`config.mk`:
```
export PLATFORM = ihp-sg13g2
export DESIGN_NAME = msrh_ptw_lsu_requester_flat
export DESIGN_NICKNAME = d
export VERILOG_FILES = /design/src/rtl/msrh_ptw_lsu_requester_if.sv /design/src/rtl/msrh_ptw_lsu_requester.sv /design/src/flat_wrapper.sv
export SDC_FILE = /design/constraint.sdc
export NUM_CORES = 1
export LEC_CHECK = 0
export ABC_AREA = 1
export BUFFER_PORTS_ARGS = -buffer_cell sg13g2_buf_2
export CAP_MARGIN = 20
export CORE_MARGIN = 17
export CORE_UTILIZATION = 50
export DETAILED_ROUTE_END_ITERATION = 10
export MAX_ROUTING_LAYER = Metal4
export PLACE_DENSITY = 0.83
export REMOVE_ABC_BUFFERS = 1
export SETUP_SLACK_MARGIN = 0.05
export SYNTH_ARGS = -nofsm -noshare
export SYNTH_HDL_FRONTEND = slang
export SYNTH_SLANG_ARGS = --single-unit
```
`constraint.sdc`:
```
create_clock -name i_clk -period 1.3 [get_ports i_clk]
set_clock_uncertainty 0.15 [all_clocks]
set_input_delay 0.26 -clock i_clk [delete_from_list [all_inputs] [get_ports i_clk]]
set_output_delay 0.26 -clock i_clk [all_outputs]
set_load 0.005 [all_outputs]
```
`src/rtl/msrh_ptw_lsu_requester_if.sv`:
```
// Walker and lsu_access signal bundle of the PTW LSU requester; slave = requester, master = walker/LSU side.
// i_lsu_status encoding: 0=NONE 1=HIT 2=MISS 3=L1D_CONFLICT 4=LRQ_CONFLICT.
interface msrh_ptw_lsu_requester_if #(
    parameter int PADDR_W        = 56,
    parameter int XLEN_W         = 64,
    parameter int LRQ_ENTRY_SIZE = 8
);
    logic                      i_flush;
    logic                      i_walk_req_valid;
    logic                      o_walk_req_ready;
    logic [PADDR_W-1:0]        i_walk_req_paddr;
    logic                      o_walk_resp_valid;
    logic                      i_walk_resp_ready;
    logic                      o_walk_resp_status;
    logic [XLEN_W-1:0]         o_walk_resp_data;
    logic                      o_lsu_req_valid;
    logic [PADDR_W-1:0]        o_lsu_paddr;
    logic                      i_lsu_resp_valid;
    logic [2:0]                i_lsu_status;
    logic [XLEN_W-1:0]         i_lsu_data;
    logic [LRQ_ENTRY_SIZE-1:0] i_lsu_lrq_conflicted_idx_oh;
    logic                      i_lsu_resolve_vld;
    logic [LRQ_ENTRY_SIZE-1:0] i_lsu_resolve_idx_oh;

    modport slave (
        input  i_flush, i_walk_req_valid, i_walk_req_paddr, i_walk_resp_ready,
        input  i_lsu_resp_valid, i_lsu_status, i_lsu_data,
        input  i_lsu_lrq_conflicted_idx_oh, i_lsu_resolve_vld, i_lsu_resolve_idx_oh,
        output o_walk_req_ready, o_walk_resp_valid, o_walk_resp_status, o_walk_resp_data,
        output o_lsu_req_valid, o_lsu_paddr
    );

    modport master (
        output i_flush, i_walk_req_valid, i_walk_req_paddr, i_walk_resp_ready,
        output i_lsu_resp_valid, i_lsu_status, i_lsu_data,
        output i_lsu_lrq_conflicted_idx_oh, i_lsu_resolve_vld, i_lsu_resolve_idx_oh,
        input  o_walk_req_ready, o_walk_resp_valid, o_walk_resp_status, o_walk_resp_data,
        input  o_lsu_req_valid, o_lsu_paddr
    );
endinterface

```
`src/rtl/msrh_ptw_lsu_requester.sv`:
```
// PTW-side lsu_access initiator: one PTE read in flight, backoff retry, LRQ-conflict parking, walker handshake.
// Define MSRH_PTW_LSU_PERF_EN to add saturating request/retry/LRQ-wait performance counters.
module msrh_ptw_lsu_requester #(
    parameter int PADDR_W        = 56,
    parameter int XLEN_W         = 64,
    parameter int LRQ_ENTRY_SIZE = 8,
    parameter int BACKOFF_CYCLES = 4,
    parameter int MAX_RETRY      = 15
) (
    input  logic                          i_clk,
    input  logic                          i_reset,
    msrh_ptw_lsu_requester_if.slave       bus
`ifdef MSRH_PTW_LSU_PERF_EN
    ,
    output logic [31:0]                   o_perf_req_cnt,
    output logic [31:0]                   o_perf_retry_cnt,
    output logic [31:0]                   o_perf_lrq_wait_cnt
`endif
);
    localparam int RETRY_W = $clog2(MAX_RETRY + 1);
    localparam int BO_W    = (BACKOFF_CYCLES > 1) ? $clog2(BACKOFF_CYCLES) : 1;

    localparam logic [2:0] ST_HIT          = 3'd1;
    localparam logic [2:0] ST_LRQ_CONFLICT = 3'd4;

    typedef enum logic [2:0] {
        S_IDLE, S_REQ, S_RESP, S_BACKOFF, S_WAIT_LRQ, S_DONE
    } state_t;

    state_t                    state_q, state_d;
    logic [RETRY_W-1:0]        retry_q, retry_d;
    logic [BO_W-1:0]           bo_q, bo_d;
    logic [PADDR_W-1:0]        paddr_q, paddr_d;
    logic [XLEN_W-1:0]         data_q, data_d;
    logic [LRQ_ENTRY_SIZE-1:0] oh_q, oh_d;
    logic                      status_q, status_d;
    logic                      resp_match, wait_match;

    // A resolve in the same cycle as the conflict response must not be lost.
    assign resp_match = bus.i_lsu_resolve_vld & |(bus.i_lsu_resolve_idx_oh & bus.i_lsu_lrq_conflicted_idx_oh);
    assign wait_match = bus.i_lsu_resolve_vld & |(bus.i_lsu_resolve_idx_oh & oh_q);

    always_comb begin
        state_d  = state_q;
        retry_d  = retry_q;
        bo_d     = bo_q;
        paddr_d  = paddr_q;
        data_d   = data_q;
        oh_d     = oh_q;
        status_d = status_q;
        case (state_q)
            S_IDLE: begin
                if (bus.i_walk_req_valid && !bus.i_flush) begin
                    paddr_d = bus.i_walk_req_paddr;
                    retry_d = '0;
                    state_d = S_REQ;
                end
            end
            S_REQ: state_d = S_RESP;
            S_RESP: begin
                if (bus.i_lsu_resp_valid) begin
                    if (bus.i_lsu_status == ST_HIT) begin
                        data_d   = bus.i_lsu_data;
                        status_d = 1'b0;
                        state_d  = S_DONE;
                    end else if (bus.i_lsu_status == ST_LRQ_CONFLICT) begin
                        oh_d    = bus.i_lsu_lrq_conflicted_idx_oh;
                        state_d = resp_match ? S_REQ : S_WAIT_LRQ;
                    end else if (retry_q == RETRY_W'(MAX_RETRY)) begin
                        status_d = 1'b1;
                        state_d  = S_DONE;
                    end else begin
                        retry_d = retry_q + RETRY_W'(1);
                        bo_d    = BO_W'(BACKOFF_CYCLES - 1);
                        state_d = S_BACKOFF;
                    end
                end
            end
            S_BACKOFF: begin
                if (bo_q == '0) state_d = S_REQ;
                else            bo_d    = bo_q - BO_W'(1);
            end
            S_WAIT_LRQ: begin
                if (wait_match) state_d = S_REQ;
            end
            S_DONE: begin
                if (bus.i_walk_resp_ready) state_d = S_IDLE;
            end
            default: state_d = S_IDLE;
        endcase
        if (bus.i_flush) begin
            state_d = S_IDLE;
            retry_d = '0;
        end
    end

    always_ff @(posedge i_clk) begin
        if (i_reset) begin
            state_q  <= S_IDLE;
            retry_q  <= '0;
            bo_q     <= '0;
            paddr_q  <= '0;
            data_q   <= '0;
            oh_q     <= '0;
            status_q <= 1'b0;
        end else begin
            state_q  <= state_d;
            retry_q  <= retry_d;
            bo_q     <= bo_d;
            paddr_q  <= paddr_d;
            data_q   <= data_d;
            oh_q     <= oh_d;
            status_q <= status_d;
        end
    end

    assign bus.o_walk_req_ready   = (state_q == S_IDLE) & ~bus.i_flush & ~i_reset;
    assign bus.o_lsu_req_valid    = (state_q == S_REQ);
    assign bus.o_lsu_paddr        = paddr_q;
    assign bus.o_walk_resp_valid  = (state_q == S_DONE);
    assign bus.o_walk_resp_status = status_q;
    assign bus.o_walk_resp_data   = data_q;

`ifdef MSRH_PTW_LSU_PERF_EN
    function automatic logic [31:0] sat_inc(input logic [31:0] v);
        return (v == '1) ? v : v + 32'd1;
    endfunction

    logic [31:0] perf_req_q, perf_retry_q, perf_wait_q;

    always_ff @(posedge i_clk) begin
        if (i_reset) begin
            perf_req_q   <= '0;
            perf_retry_q <= '0;
            perf_wait_q  <= '0;
        end else begin
            if (state_q == S_REQ) perf_req_q <= sat_inc(perf_req_q);
            if (state_q == S_RESP && state_d == S_BACKOFF) perf_retry_q <= sat_inc(perf_retry_q);
            if (state_q == S_WAIT_LRQ) perf_wait_q <= sat_inc(perf_wait_q);
        end
    end

    assign o_perf_req_cnt      = perf_req_q;
    assign o_perf_retry_cnt    = perf_retry_q;
    assign o_perf_lrq_wait_cnt = perf_wait_q;
`endif
endmodule
```
`src/flat_wrapper.sv`:
```
// flat-port wrapper written by rule: the top's interface ports become plain ports
module msrh_ptw_lsu_requester_flat 
#(
    parameter int PADDR_W        = 56,
    parameter int XLEN_W         = 64,
    parameter int LRQ_ENTRY_SIZE = 8,
    parameter int BACKOFF_CYCLES = 4,
    parameter int MAX_RETRY      = 15
)
  (i_clk, i_reset, bus_i_flush, bus_i_walk_req_valid, bus_i_walk_req_paddr, bus_i_walk_resp_ready, bus_i_lsu_resp_valid, bus_i_lsu_status, bus_i_lsu_data, bus_i_lsu_lrq_conflicted_idx_oh, bus_i_lsu_resolve_vld, bus_i_lsu_resolve_idx_oh, bus_o_walk_req_ready, bus_o_walk_resp_valid, bus_o_walk_resp_status, bus_o_walk_resp_data, bus_o_lsu_req_valid, bus_o_lsu_paddr);
  msrh_ptw_lsu_requester_if #(.PADDR_W(PADDR_W), .XLEN_W(XLEN_W), .LRQ_ENTRY_SIZE(LRQ_ENTRY_SIZE)) bus_i ();
  input  logic i_clk;
  input  logic i_reset;
  input wire logic [$bits(bus_i.i_flush)-1:0] bus_i_flush;
  input wire logic [$bits(bus_i.i_walk_req_valid)-1:0] bus_i_walk_req_valid;
  input wire logic [$bits(bus_i.i_walk_req_paddr)-1:0] bus_i_walk_req_paddr;
  input wire logic [$bits(bus_i.i_walk_resp_ready)-1:0] bus_i_walk_resp_ready;
  input wire logic [$bits(bus_i.i_lsu_resp_valid)-1:0] bus_i_lsu_resp_valid;
  input wire logic [$bits(bus_i.i_lsu_status)-1:0] bus_i_lsu_status;
  input wire logic [$bits(bus_i.i_lsu_data)-1:0] bus_i_lsu_data;
  input wire logic [$bits(bus_i.i_lsu_lrq_conflicted_idx_oh)-1:0] bus_i_lsu_lrq_conflicted_idx_oh;
  input wire logic [$bits(bus_i.i_lsu_resolve_vld)-1:0] bus_i_lsu_resolve_vld;
  input wire logic [$bits(bus_i.i_lsu_resolve_idx_oh)-1:0] bus_i_lsu_resolve_idx_oh;
  output wire logic [$bits(bus_i.o_walk_req_ready)-1:0] bus_o_walk_req_ready;
  output wire logic [$bits(bus_i.o_walk_resp_valid)-1:0] bus_o_walk_resp_valid;
  output wire logic [$bits(bus_i.o_walk_resp_status)-1:0] bus_o_walk_resp_status;
  output wire logic [$bits(bus_i.o_walk_resp_data)-1:0] bus_o_walk_resp_data;
  output wire logic [$bits(bus_i.o_lsu_req_valid)-1:0] bus_o_lsu_req_valid;
  output wire logic [$bits(bus_i.o_lsu_paddr)-1:0] bus_o_lsu_paddr;
  assign bus_i.i_flush = bus_i_flush;
  assign bus_i.i_walk_req_valid = bus_i_walk_req_valid;
  assign bus_i.i_walk_req_paddr = bus_i_walk_req_paddr;
  assign bus_i.i_walk_resp_ready = bus_i_walk_resp_ready;
  assign bus_i.i_lsu_resp_valid = bus_i_lsu_resp_valid;
  assign bus_i.i_lsu_status = bus_i_lsu_status;
  assign bus_i.i_lsu_data = bus_i_lsu_data;
  assign bus_i.i_lsu_lrq_conflicted_idx_oh = bus_i_lsu_lrq_conflicted_idx_oh;
  assign bus_i.i_lsu_resolve_vld = bus_i_lsu_resolve_vld;
  assign bus_i.i_lsu_resolve_idx_oh = bus_i_lsu_resolve_idx_oh;
  assign bus_o_walk_req_ready = bus_i.o_walk_req_ready;
  assign bus_o_walk_resp_valid = bus_i.o_walk_resp_valid;
  assign bus_o_walk_resp_status = bus_i.o_walk_resp_status;
  assign bus_o_walk_resp_data = bus_i.o_walk_resp_data;
  assign bus_o_lsu_req_valid = bus_i.o_lsu_req_valid;
  assign bus_o_lsu_paddr = bus_i.o_lsu_paddr;
  msrh_ptw_lsu_requester #(.PADDR_W(PADDR_W), .XLEN_W(XLEN_W), .LRQ_ENTRY_SIZE(LRQ_ENTRY_SIZE), .BACKOFF_CYCLES(BACKOFF_CYCLES), .MAX_RETRY(MAX_RETRY)) u_core (.i_clk(i_clk), .i_reset(i_reset), .bus(bus_i));
endmodule
```
==> run_results.csv, run 1 <==
group,metric,value,unit
status,status,"complete, but fails checks",
status,violations,"fanout limit, setup timing",
finish,finalInstanceArea,20700,µm²
worst_setup_path,reg2reg_from,"u_core.state_q[1]",
timing,slew_violations,0,
timing,worst_slew_margin_rel,91.0,%
yosys,syn_inst,689,
cts,cts_buffers,49,
die,dieArea,33700,µm²
placed_design,placed_area,15300,µm²
yosys,synth-seq-cells,138,
global_route,first_global_vias,7656,
finish,nets,1521,
worst_setup_path,cp-end-kind,"register",
yosys,synth_area_leaders,"dfrbpq_1, a21oi_1, o21ai_1",
detailed_routing,drc_errors,0,
worst_setup_path,start_kind,"register",
finish,stdcell_count,1383,
power_and_ir_drop,power,0.0132,W
yosys,yosysMostFrequentCell,"inv_1",
timing,setup_viol,88,
worst_setup_path,path_max_fanout,8,
finish,drive_gt1_share,32.5,%
yosys,yosysTopAreaCell,"dfrbpq_1",
detailed_routing,drt_first_pass_iters,6,
timing,hold_viol,0,
yosys,synth_area_per_cell,16.3,µm²
worst_setup_path,arrival,1.54,ns
power_and_ir_drop,ir_drop,0.0150,V
global_route,antenna_found_initial,0,
worst_setup_path,slowest_delay,0.20,ns
power_and_ir_drop,powerDensity,637,nW/µm²
die,n_tap_cell,0,
timing,rsz0062_at_grt,"true",
timing,layout_setup_ws,-0.154,ns
worst_setup_path,crit_slowest_cell,"dfrbpq_2",
yosys,yosys_warnings,1,
detailed_routing,drt-total-wl,53300,µm
power_and_ir_drop,leakage,361,nW
worst_setup_path,crit_start,"u_core.state_q[1]",
global_route,overflow,0,
hold_path,hold_class,"in -> reg",
yosys,synth_top_area_share,60.4,%
global_route,grt_max_degree,17,
detailed_routing,final_antenna_net_count,0,
timing,fmaxAchievable,0.688,GHz
finish,antenna_cells,0,
worst_setup_path,critPathBufInv,4,
worst_setup_path,critical_path_class,"reg -> reg",
yosys,ys.flop_type,"dfrbpq_1",
die,core_area,22000,µm²
timing,worst_hold_slack,0.109,ns
detailed_routing,drt_first_iter_violations,1115,
die,die_w,184,µm
worst_setup_path,path_cells,"nor3_2 > nand3b_1 > buf_8 > buf_8 > buf_16 > buf_16 > o21ai_1 > a21oi_1",
cts,cts_tree,"done",
die,ios,270,
detailed_routing,viasPerCell,6.44,
cts,clk_pin_slew,0.03,ns
timing,finalCritPeriodShare,112,%
detailed_routing,wl_per_cell,38.5,µm
die,fp.dieH,184,µm
yosys,netlist_area,11200,µm²
global_route,track_usage,22.7,%
global_route,grt_pass1_wl,61200,µm
placed_design,port_buffers,269,
worst_setup_path,cp.required,1.39,ns
yosys,ys_seq_area_share,60.4,%
detailed_routing,via_count,8913,
cts,clk-insertion-delay-late,0.37,ns
placed_design,dp_hpwl,21900,µm
die,start_util,50.9,%
cts,cts-root-buf,"buf_8",
cts,htreeDepth,5,
worst_setup_path,crit_family,"buffers and inverters",
cts,cts_sinks,138,
timing,worstMarginPinSlew,0.227,ns
finish,area_growth,85.0,%
placed_design,placed_cells,1146,
yosys,yosysUniqueCellTypes,22,
timing,min_period,1.45,ns
die,rows,39,
hold_path,min_from,"i_reset",
cts,clk_path_buf_depth,3,
placed_design,routabilityCongestion,0.739,
timing,drv_fanout,1,
yosys,synth_common_cells,"inv_1, a21oi_1, dfrbpq_1, o21ai_1, nand2_1",
run,drv_cap,0,
==> cell families after synthesis <==
kind of cell	count (synthesis)	synth area share, %
other cells	1	0.0648
buf+inv	187	10.9
simple gates	88	6.35
compound gates	274	22.2
xor+xnor	1	0.130
flops	138	60.4
==> worst paths after layout <==
kind                                     end  slack, ns  cells past startpoint
min reg2reg  u_core.bus.o_walk_resp_data[52]       0.15                      2
min          u_core.bus.o_walk_resp_data[28]       0.11                      5
max reg2reg       u_core.bus.o_lsu_paddr[55]      -0.15                      8
max               u_core.bus.o_lsu_paddr[55]      -0.15                      8
==> per-layer routing <==
layer	GRT usage [%]	wire length [µm]	up-vias
Metal2	43.6	24700	4296
Metal1	-	-	3583
Metal4	2.55	8780	0
Metal5	-	0	-
Metal3	22.0	19800	1034
==> what timing repair did <==
item | CTS | global route
endpoints found under the hold margin | 131 | 0
pin swaps | 14 | 54
hold buffers | 129 | 0
endpoints found under the setup margin | 72 | 135
setup buffers | 13 | 39
gates resized for setup | 25 | 133
==> report_power, final <==
group	internal, W	switching, W
registers	0.00599	0.000101
logic	0.000808	0.000739
clock network	0.00368	0.00188
==> worst reg2reg max path: cells and delay by family, from the launching register on <==
kind	cells	stage delay (ns)
buf+inv	4	0.40
simple gates	2	0.32
compound gates	2	0.25
flops	1	0.20
==> final cells by class <==
type	instances	area, µm²
clock buffer	49	1500
clock inverter	10	54.4
fill	389	1280
inverter	143	780
multi-input combinational	363	3400
sequential	138	6770
tie	138	1000
timing repair buffer	542	7210
==> state kept, by name, summed over array words and instances (netlist names) <==
register,count
u_core.oh_q,8
u_core.bus.o_lsu_paddr,56
u_core.bo_q,2
u_core.state_q,3
u_core.retry_q,4
u_core.bus.o_walk_resp_data,64
u_core.bus.o_walk_resp_status,1
==> per-stage QoR <==
stage	setup TNS, ns	setup slack, ns	util [%]
after global placement	-0.945	-0.0731	69.3
after floorplan	-172.17	-2.04	-
after global routing	-8.94	-0.187	94.2
after detailed placement	-2.20	-0.113	69.4
final	-3.86	-0.154	94.2
after CTS	-0.00140	-0.00140	87.2
==> placed cells by master, fill, tap and decap left out <==
master         count
buf_2            285
inv_1            152
tiehi            138
o21ai_1          133
dfrbpq_1         133
dlygate4sd3_1    129
a21oi_1          113
buf_1             63
buf_8             54
buf_16            46
nand2_1           44
a21oi_2           27
buf_4             14
nor2_1             9
nand2_2            8
nor2_2             7
nand3_1            7
dfrbpq_2           5
nand2b_1           4
nor3_1             3
nor3_2             2
nand3b_1           2
inv_2              1
and2_1             1
a221oi_1           1
xnor2_1            1
nor2b_1            1
(Power assumes the default switching activity.)
==> run 2, diff against run 1 <==
--- a/config.mk
+++ b/config.mk
@@ -9,10 +9,10 @@
 export BUFFER_PORTS_ARGS = -buffer_cell sg13g2_buf_2
 export CAP_MARGIN = 20
 export CORE_MARGIN = 17
-export CORE_UTILIZATION = 50
+export CORE_UTILIZATION = 47
 export DETAILED_ROUTE_END_ITERATION = 10
 export MAX_ROUTING_LAYER = Metal4
-export PLACE_DENSITY = 0.83
+export PLACE_DENSITY = 0.79
 export REMOVE_ABC_BUFFERS = 1
 export SETUP_SLACK_MARGIN = 0.05
 export SYNTH_ARGS = -nofsm -noshare
==> constraint.sdc (replaced) <==
create_clock -name i_clk -period 1.3 [get_ports i_clk]
set_clock_uncertainty 0.15 [all_clocks]
set_input_delay 0.26 -clock i_clk [delete_from_list [all_inputs] [get_ports i_clk]]
set_output_delay 0.26 -clock i_clk [all_outputs]
set_load 0.01 [all_outputs]
==> run_results.csv, run 2 (synthesis results as in run 1) <==
group,metric,value,unit
global_route,grt_use_metal2,38.8,%
worst_setup_path,slowest_delay,0.21,ns
timing,rsz0062_at_grt,"true",
power_and_ir_drop,leakage,430,nW
global_route,track_usage,19.4,%
worst_setup_path,arrival,1.45,ns
placed_design,port_buffers,269,
detailed_routing,drc_errors,0,
detailed_routing,wl_metal4,5450,µm
die,core_area,23300,µm²
timing,worstMarginPinSlew,0.217,ns
detailed_routing,final_antenna_net_count,0,
detailed_routing,viasPerCell,6.03,
detailed_routing,drt-total-wl,45600,µm
cts,clk_pin_slew,0.03,ns
worst_setup_path,cp-end-kind,"register",
power_and_ir_drop,powerDensity,619,nW/µm²
finish,final_cell_mix,"buf_2, inv_1, tiehi",
timing,layout_setup_ws,-0.0631,ns
die,start_util,48.1,%
global_route,grt_max_degree,17,
die,ios,270,
finish,drive_gt1_share,31.8,%
die,rows,40,
cts,htreeDepth,5,
global_route,gr-usage-metal4,2.03,%
cts,cts_buffers,49,
global_route,antenna_found_initial,0,
detailed_routing,drt_first_iter_violations,1059,
global_route,use_metal3,17.9,%
global_route,grt_pass1_wl,55600,µm
die,fp.dieH,188,µm
run,drv_cap,0,
timing,finalCritPeriodShare,105,%
hold_path,hold_class,"in -> reg",
timing,worst_hold_slack,0.120,ns
worst_setup_path,start_kind,"register",
finish,antenna_cells,0,
placed_design,dp_hpwl,21900,µm
finish,stdcell_count,1365,
cts,cts_sinks,138,
cts,cts-root-buf,"buf_8",
placed_design,routabilityCongestion,0.715,
timing,drv_fanout,1,
global_route,grt-busiest-layer,"Metal2",
detailed_routing,via_count,8229,
power_and_ir_drop,ir_drop,0.00700,V
finish,largest_register_ff_count,64,
power_and_ir_drop,power,0.0130,W
timing,min_period,1.36,ns
detailed_routing,wirelength_metal2,23500,µm
die,dieArea,35500,µm²
worst_setup_path,crit_slowest_cell,"dfrbpq_2",
worst_setup_path,path_cells,"nor2_2 > nand2_2 > nor2_2 > nand2_2 > buf_8 > buf_16 > buf_16 > o21ai_1 > a21oi_1",
global_route,overflow,0,
timing,fmaxAchievable,0.734,GHz
worst_setup_path,cp.required,1.39,ns
worst_setup_path,path_max_fanout,7,
finish,postLayoutCoreUtil,89.9,%
detailed_routing,wl_per_cell,33.4,µm
timing,slew_violations,0,
status,status,"complete, but fails checks",
finish,area_growth,87.0,%
timing,setup_viol,29,
placed_design,placed_cells,1143,
global_route,first_global_vias,7238,
die,die_w,188,µm
cts,cts_tree,"done",
placed_design,dpl_worst_slack,-0.0640,ns
status,violations,"fanout limit, setup timing",
timing,worst_slew_margin_rel,91.3,%
worst_setup_path,critical_path_class,"reg -> reg",
timing,hold_viol,0,
die,n_tap_cell,0,
detailed_routing,metal3WireLength,16600,µm
cts,clk-insertion-delay-late,0.36,ns
finish,nets,1503,
detailed_routing,drt_first_pass_iters,5,
cts,clk_path_buf_depth,3,
finish,layout_commonest_cell,"buf_2",
run 2: metal layers:
metal,vias to the layer above,share of wire (%)
Metal4,0,12
Metal2,4012,52
Metal5,-,0
Metal1,3541,-
Metal3,676,36
run 2: worst paths after layout:
path | start | to | slack (ns) | depth (start not counted)
max reg2reg | u_core.state_q[2] | u_core.bus.o_walk_resp_data[27] | -0.06 | 9
min reg2reg | u_core.bus.o_walk_resp_data[50] | u_core.bus.o_walk_resp_data[50] | 0.14 | 2
min | bus_i_flush | u_core.state_q[0] | 0.12 | 5
max | u_core.state_q[2] | u_core.bus.o_walk_resp_data[27] | -0.06 | 9
run 2: critical path, delay by kind of cell (launching register included):
kind | cells | cell delay [ns]
simple gates | 4 | 0.34
buf+inv | 3 | 0.29
compound gates | 2 | 0.25
flops | 1 | 0.21
run 2: repair_timing:
| item | in CTS | in global routing |
|---|---|---|
| setup buffers | 4 | 31 |
| gates cloned | 0 | 0 |
| pin swaps | 7 | 56 |
| setup endpoints to repair | 22 | 129 |
| hold buffers | 129 | 0 |
| hold endpoints to repair | 131 | 0 |
| resized for setup | 13 | 165 |
run 2: per-stage QoR:
step                      area (µm²)  TNS (ns)
after global routing           20900     -5.09
after floorplan                11800   -172.17
final                          20900    -0.675
after detailed placement       15100    -0.937
after CTS                      18900   -0.0419
after global placement         15100    -0.188
run 2: report_power, final:
part           internal (W)  switching, W  total [W]
combinational      0.000819      0.000696    0.00152
clock               0.00367       0.00171    0.00538
sequential          0.00599     0.0000839    0.00608
total                0.0105       0.00249     0.0130
run 2: layout make-up:
| class | instances | area (µm²) |
|---|---|---|
| clock inverters | 10 | 54.4 |
| tie cells | 138 | 1000 |
| fillers | 517 | 2350 |
| repair buffers | 524 | 7490 |
| flip-flops and latches | 138 | 6770 |
| multi-input cells | 363 | 3350 |
| inverters | 143 | 782 |
| clock buffers | 49 | 1500 |
==> run 3, diff against run 2 <==
--- a/config.mk
+++ b/config.mk
@@ -5,9 +5,7 @@
 export SDC_FILE = /design/constraint.sdc
 export NUM_CORES = 1
 export LEC_CHECK = 0
-export ABC_AREA = 1
 export BUFFER_PORTS_ARGS = -buffer_cell sg13g2_buf_2
-export CAP_MARGIN = 20
 export CORE_MARGIN = 17
 export CORE_UTILIZATION = 47
 export DETAILED_ROUTE_END_ITERATION = 10
==> run_results.csv, run 3 <==
group,metric,value,unit
status,status,"complete, but fails checks",
status,violations,"fanout limit, setup timing",
placed_design,dp_hpwl,23100,µm
worst_setup_path,critical_path_class,"reg -> out",
finish,largest_register_ff_count,64,
global_route,antenna_found_initial,0,
timing,hold_viol,0,
cts,cts_sinks,138,
detailed_routing,drc_errors,0,
hold_path,min_to,"u_core.bus.o_walk_resp_data[52]",
cts,cts_tree,"done",
timing,min_period,1.42,ns
yosys,ys.flop_type,"dfrbpq_1",
yosys,synth-seq-cells,138,
timing,setup_viol,68,
finish,layout_commonest_cell,"buf_2",
global_route,grt_max_degree,17,
worst_setup_path,start_kind,"register",
detailed_routing,drt-total-wl,44300,µm
worst_setup_path,arrival,1.01,ns
finish,final_cell_mix,"buf_2, nand2_1, tiehi",
yosys,yosysUniqueCellTypes,31,
placed_design,placed_area,15200,µm²
die,fp.dieH,189,µm
timing,worst_hold_slack,0.0748,ns
timing,layout_setup_ws,-0.117,ns
worst_setup_path,r2r_setup_slack,-0.09,ns
worst_setup_path,slowest_delay,0.20,ns
yosys,yosys_warnings,1,
yosys,syn_inst,669,
finish,postLayoutCoreUtil,90.8,%
yosys,synth_area_leaders,"dfrbpq_1, nand2_1, a21oi_1",
finish,nets,1474,
timing,fmaxAchievable,0.706,GHz
global_route,grt_pass1_wl,57800,µm
run,drv_cap,0,
yosys,netlist_area,11300,µm²
die,rows,40,
yosys,ys_seq_area_share,59.9,%
global_route,track_usage,19.9,%
die,dieArea,35700,µm²
finish,regArea,6760,µm²
timing,rsz0062_at_grt,"true",
hold_path,hold_class,"in -> reg",
yosys,synth_area_per_cell,16.9,µm²
worst_setup_path,path_cells,"buf_8 > buf_8 > nor4_2 > buf_2",
cts,cts-root-buf,"buf_8",
global_route,first_global_vias,7457,
detailed_routing,drt_first_iter_violations,893,
worst_setup_path,critPathBufInv,3,
worst_setup_path,cp.required,0.89,ns
worst_setup_path,path_max_fanout,4,
finish,fillCellCount,525,
finish,multiInputGateArea,4940,µm²
detailed_routing,final_antenna_net_count,0,
worst_setup_path,cp-end-kind,"primary output",
global_route,overflow,0,
hold_path,min_from,"i_reset",
placed_design,routabilityCongestion,0.708,
power_and_ir_drop,ir_drop,0.0150,V
timing,drv_fanout,1,
yosys,yosysMostFrequentCell,"nand2_1",
placed_design,port_buffers,269,
finish,antenna_cells,0,
power_and_ir_drop,leakage,412,nW
die,core_area,23400,µm²
finish,area_growth,87.9,%
worst_setup_path,reg2reg_from,"u_core.state_q[2]",
worst_setup_path,timing.rr.end,"u_core.bus.o_walk_resp_data[39]",
hold_path,whs_path_depth,3,
timing,slew_violations,0,
cts,htreeDepth,5,
power_and_ir_drop,powerDensity,590,nW/µm²
worst_setup_path,rr_worst_depth,8,
detailed_routing,wl_per_cell,33.2,µm
finish,finalInstanceArea,21200,µm²
power_and_ir_drop,power,0.0125,W
worst_setup_path,crit_top_cell,"buf_8",
finish,drive_gt1_share,46.0,%
cts,clk_pin_slew,0.03,ns
yosys,synth_top_area_share,59.9,%
finish,stdcell_count,1336,
timing,worst_slew_margin_rel,89.3,%
cts,clk-insertion-delay-late,0.37,ns
placed_design,placed_cells,1120,
cts,cts_buffers,49,
timing,finalCritPeriodShare,109,%
die,start_util,48.3,%
timing,worstMarginPinSlew,0.269,ns
die,die_w,189,µm
detailed_routing,drt_first_pass_iters,4,
cts,clk_path_buf_depth,3,
detailed_routing,via_count,8043,
die,ios,270,
worst_setup_path,crit_slowest_cell,"dfrbpq_2",
yosys,synth_common_cells,"nand2_1, dfrbpq_1, a21oi_1, buf_1, buf_2",
yosys,yosysTopAreaCell,"dfrbpq_1",
detailed_routing,viasPerCell,6.02,
worst_setup_path,crit_family,"buffers and inverters",
die,n_tap_cell,0,
[run 3: worst max-delay path by stage]
stage / from / endpoint / slack, ns / cells past startpoint
3_5_place_dp: bus_i_flush / u_core.bus.o_lsu_paddr[40] / -0.11 / 8
3_3_place_gp: bus_i_lsu_resp_valid / u_core.bus.o_walk_resp_data[63] / -0.04 / 7
2_1_floorplan: u_core.state_q[1] / u_core.bus.o_walk_resp_data[0] / -0.77 / 4
6_report: u_core.state_q[2] / bus_o_walk_req_ready / -0.12 / 4
5_1_grt: u_core.state_q[2] / bus_o_walk_req_ready / -0.17 / 4
4_1_cts: u_core.state_q[2] / bus_o_walk_req_ready / -0.07 / 4
[run 3: logic make-up (layout without fill, tap and decap cells)]
group,Yosys count,count (layout),synth area share (%)
XOR/XNOR,2,2,0.257
AO/OA/AOI/OAI,158,158,13.0
flip-flops,138,138,59.9
multiplexers,1,1,0.161
other,1,138,0.0643
AND/OR/NAND/NOR,314,314,21.5
buffers and inverters,55,585,5.19
[run 3: tightest hold or removal path, stage by stage]
cell and delay, ns:
buf_2 0.09, buf_2 0.15, a21oi_2 0.05
[run 3: power by group]
part | switching [W] | total, W | internal, W
registers | 0.0000472 | 0.00594 | 0.00589
clock network | 0.00168 | 0.00535 | 0.00367
logic | 0.000564 | 0.00123 | 0.000662
[run 3: layer usage]
layer | global-route usage [%] | vias up | wire [µm]
Metal1 | - | 3531 | -
Metal2 | 42.2 | 3975 | 24900
Metal3 | 17.1 | 537 | 14800
Metal4 | 1.18 | 0 | 4670
Metal5 | - | - | 0
[run 3: per-stage QoR]
step,setup TNS (ns),worst slack (ns)
after floorplan,-93.52,-0.770
after global placement,-1.14,-0.0360
after detailed placement,-4.00,-0.111
after CTS,-0.181,-0.0687
after global routing,-8.45,-0.174
final,-3.12,-0.117
[run 3: final cells by class]
| cell class | instances | share of cell area [%] |
|---|---|---|
| clock buffer | 49 | 7.09 |
| clock inverter | 10 | 0.256 |
| inverter | 3 | 0.111 |
| multi-input combinational | 475 | 23.3 |
| sequential | 138 | 31.9 |
| tie | 138 | 4.72 |
| timing repair buffer | 523 | 32.7 |
[run 3: what timing repair did]
item,in CTS,in global routing
pin swaps,92,93
setup endpoints to repair,97,136
setup buffers,16,14
endpoints found under the hold margin,128,0
gates resized for setup,172,157
hold buffers,128,0
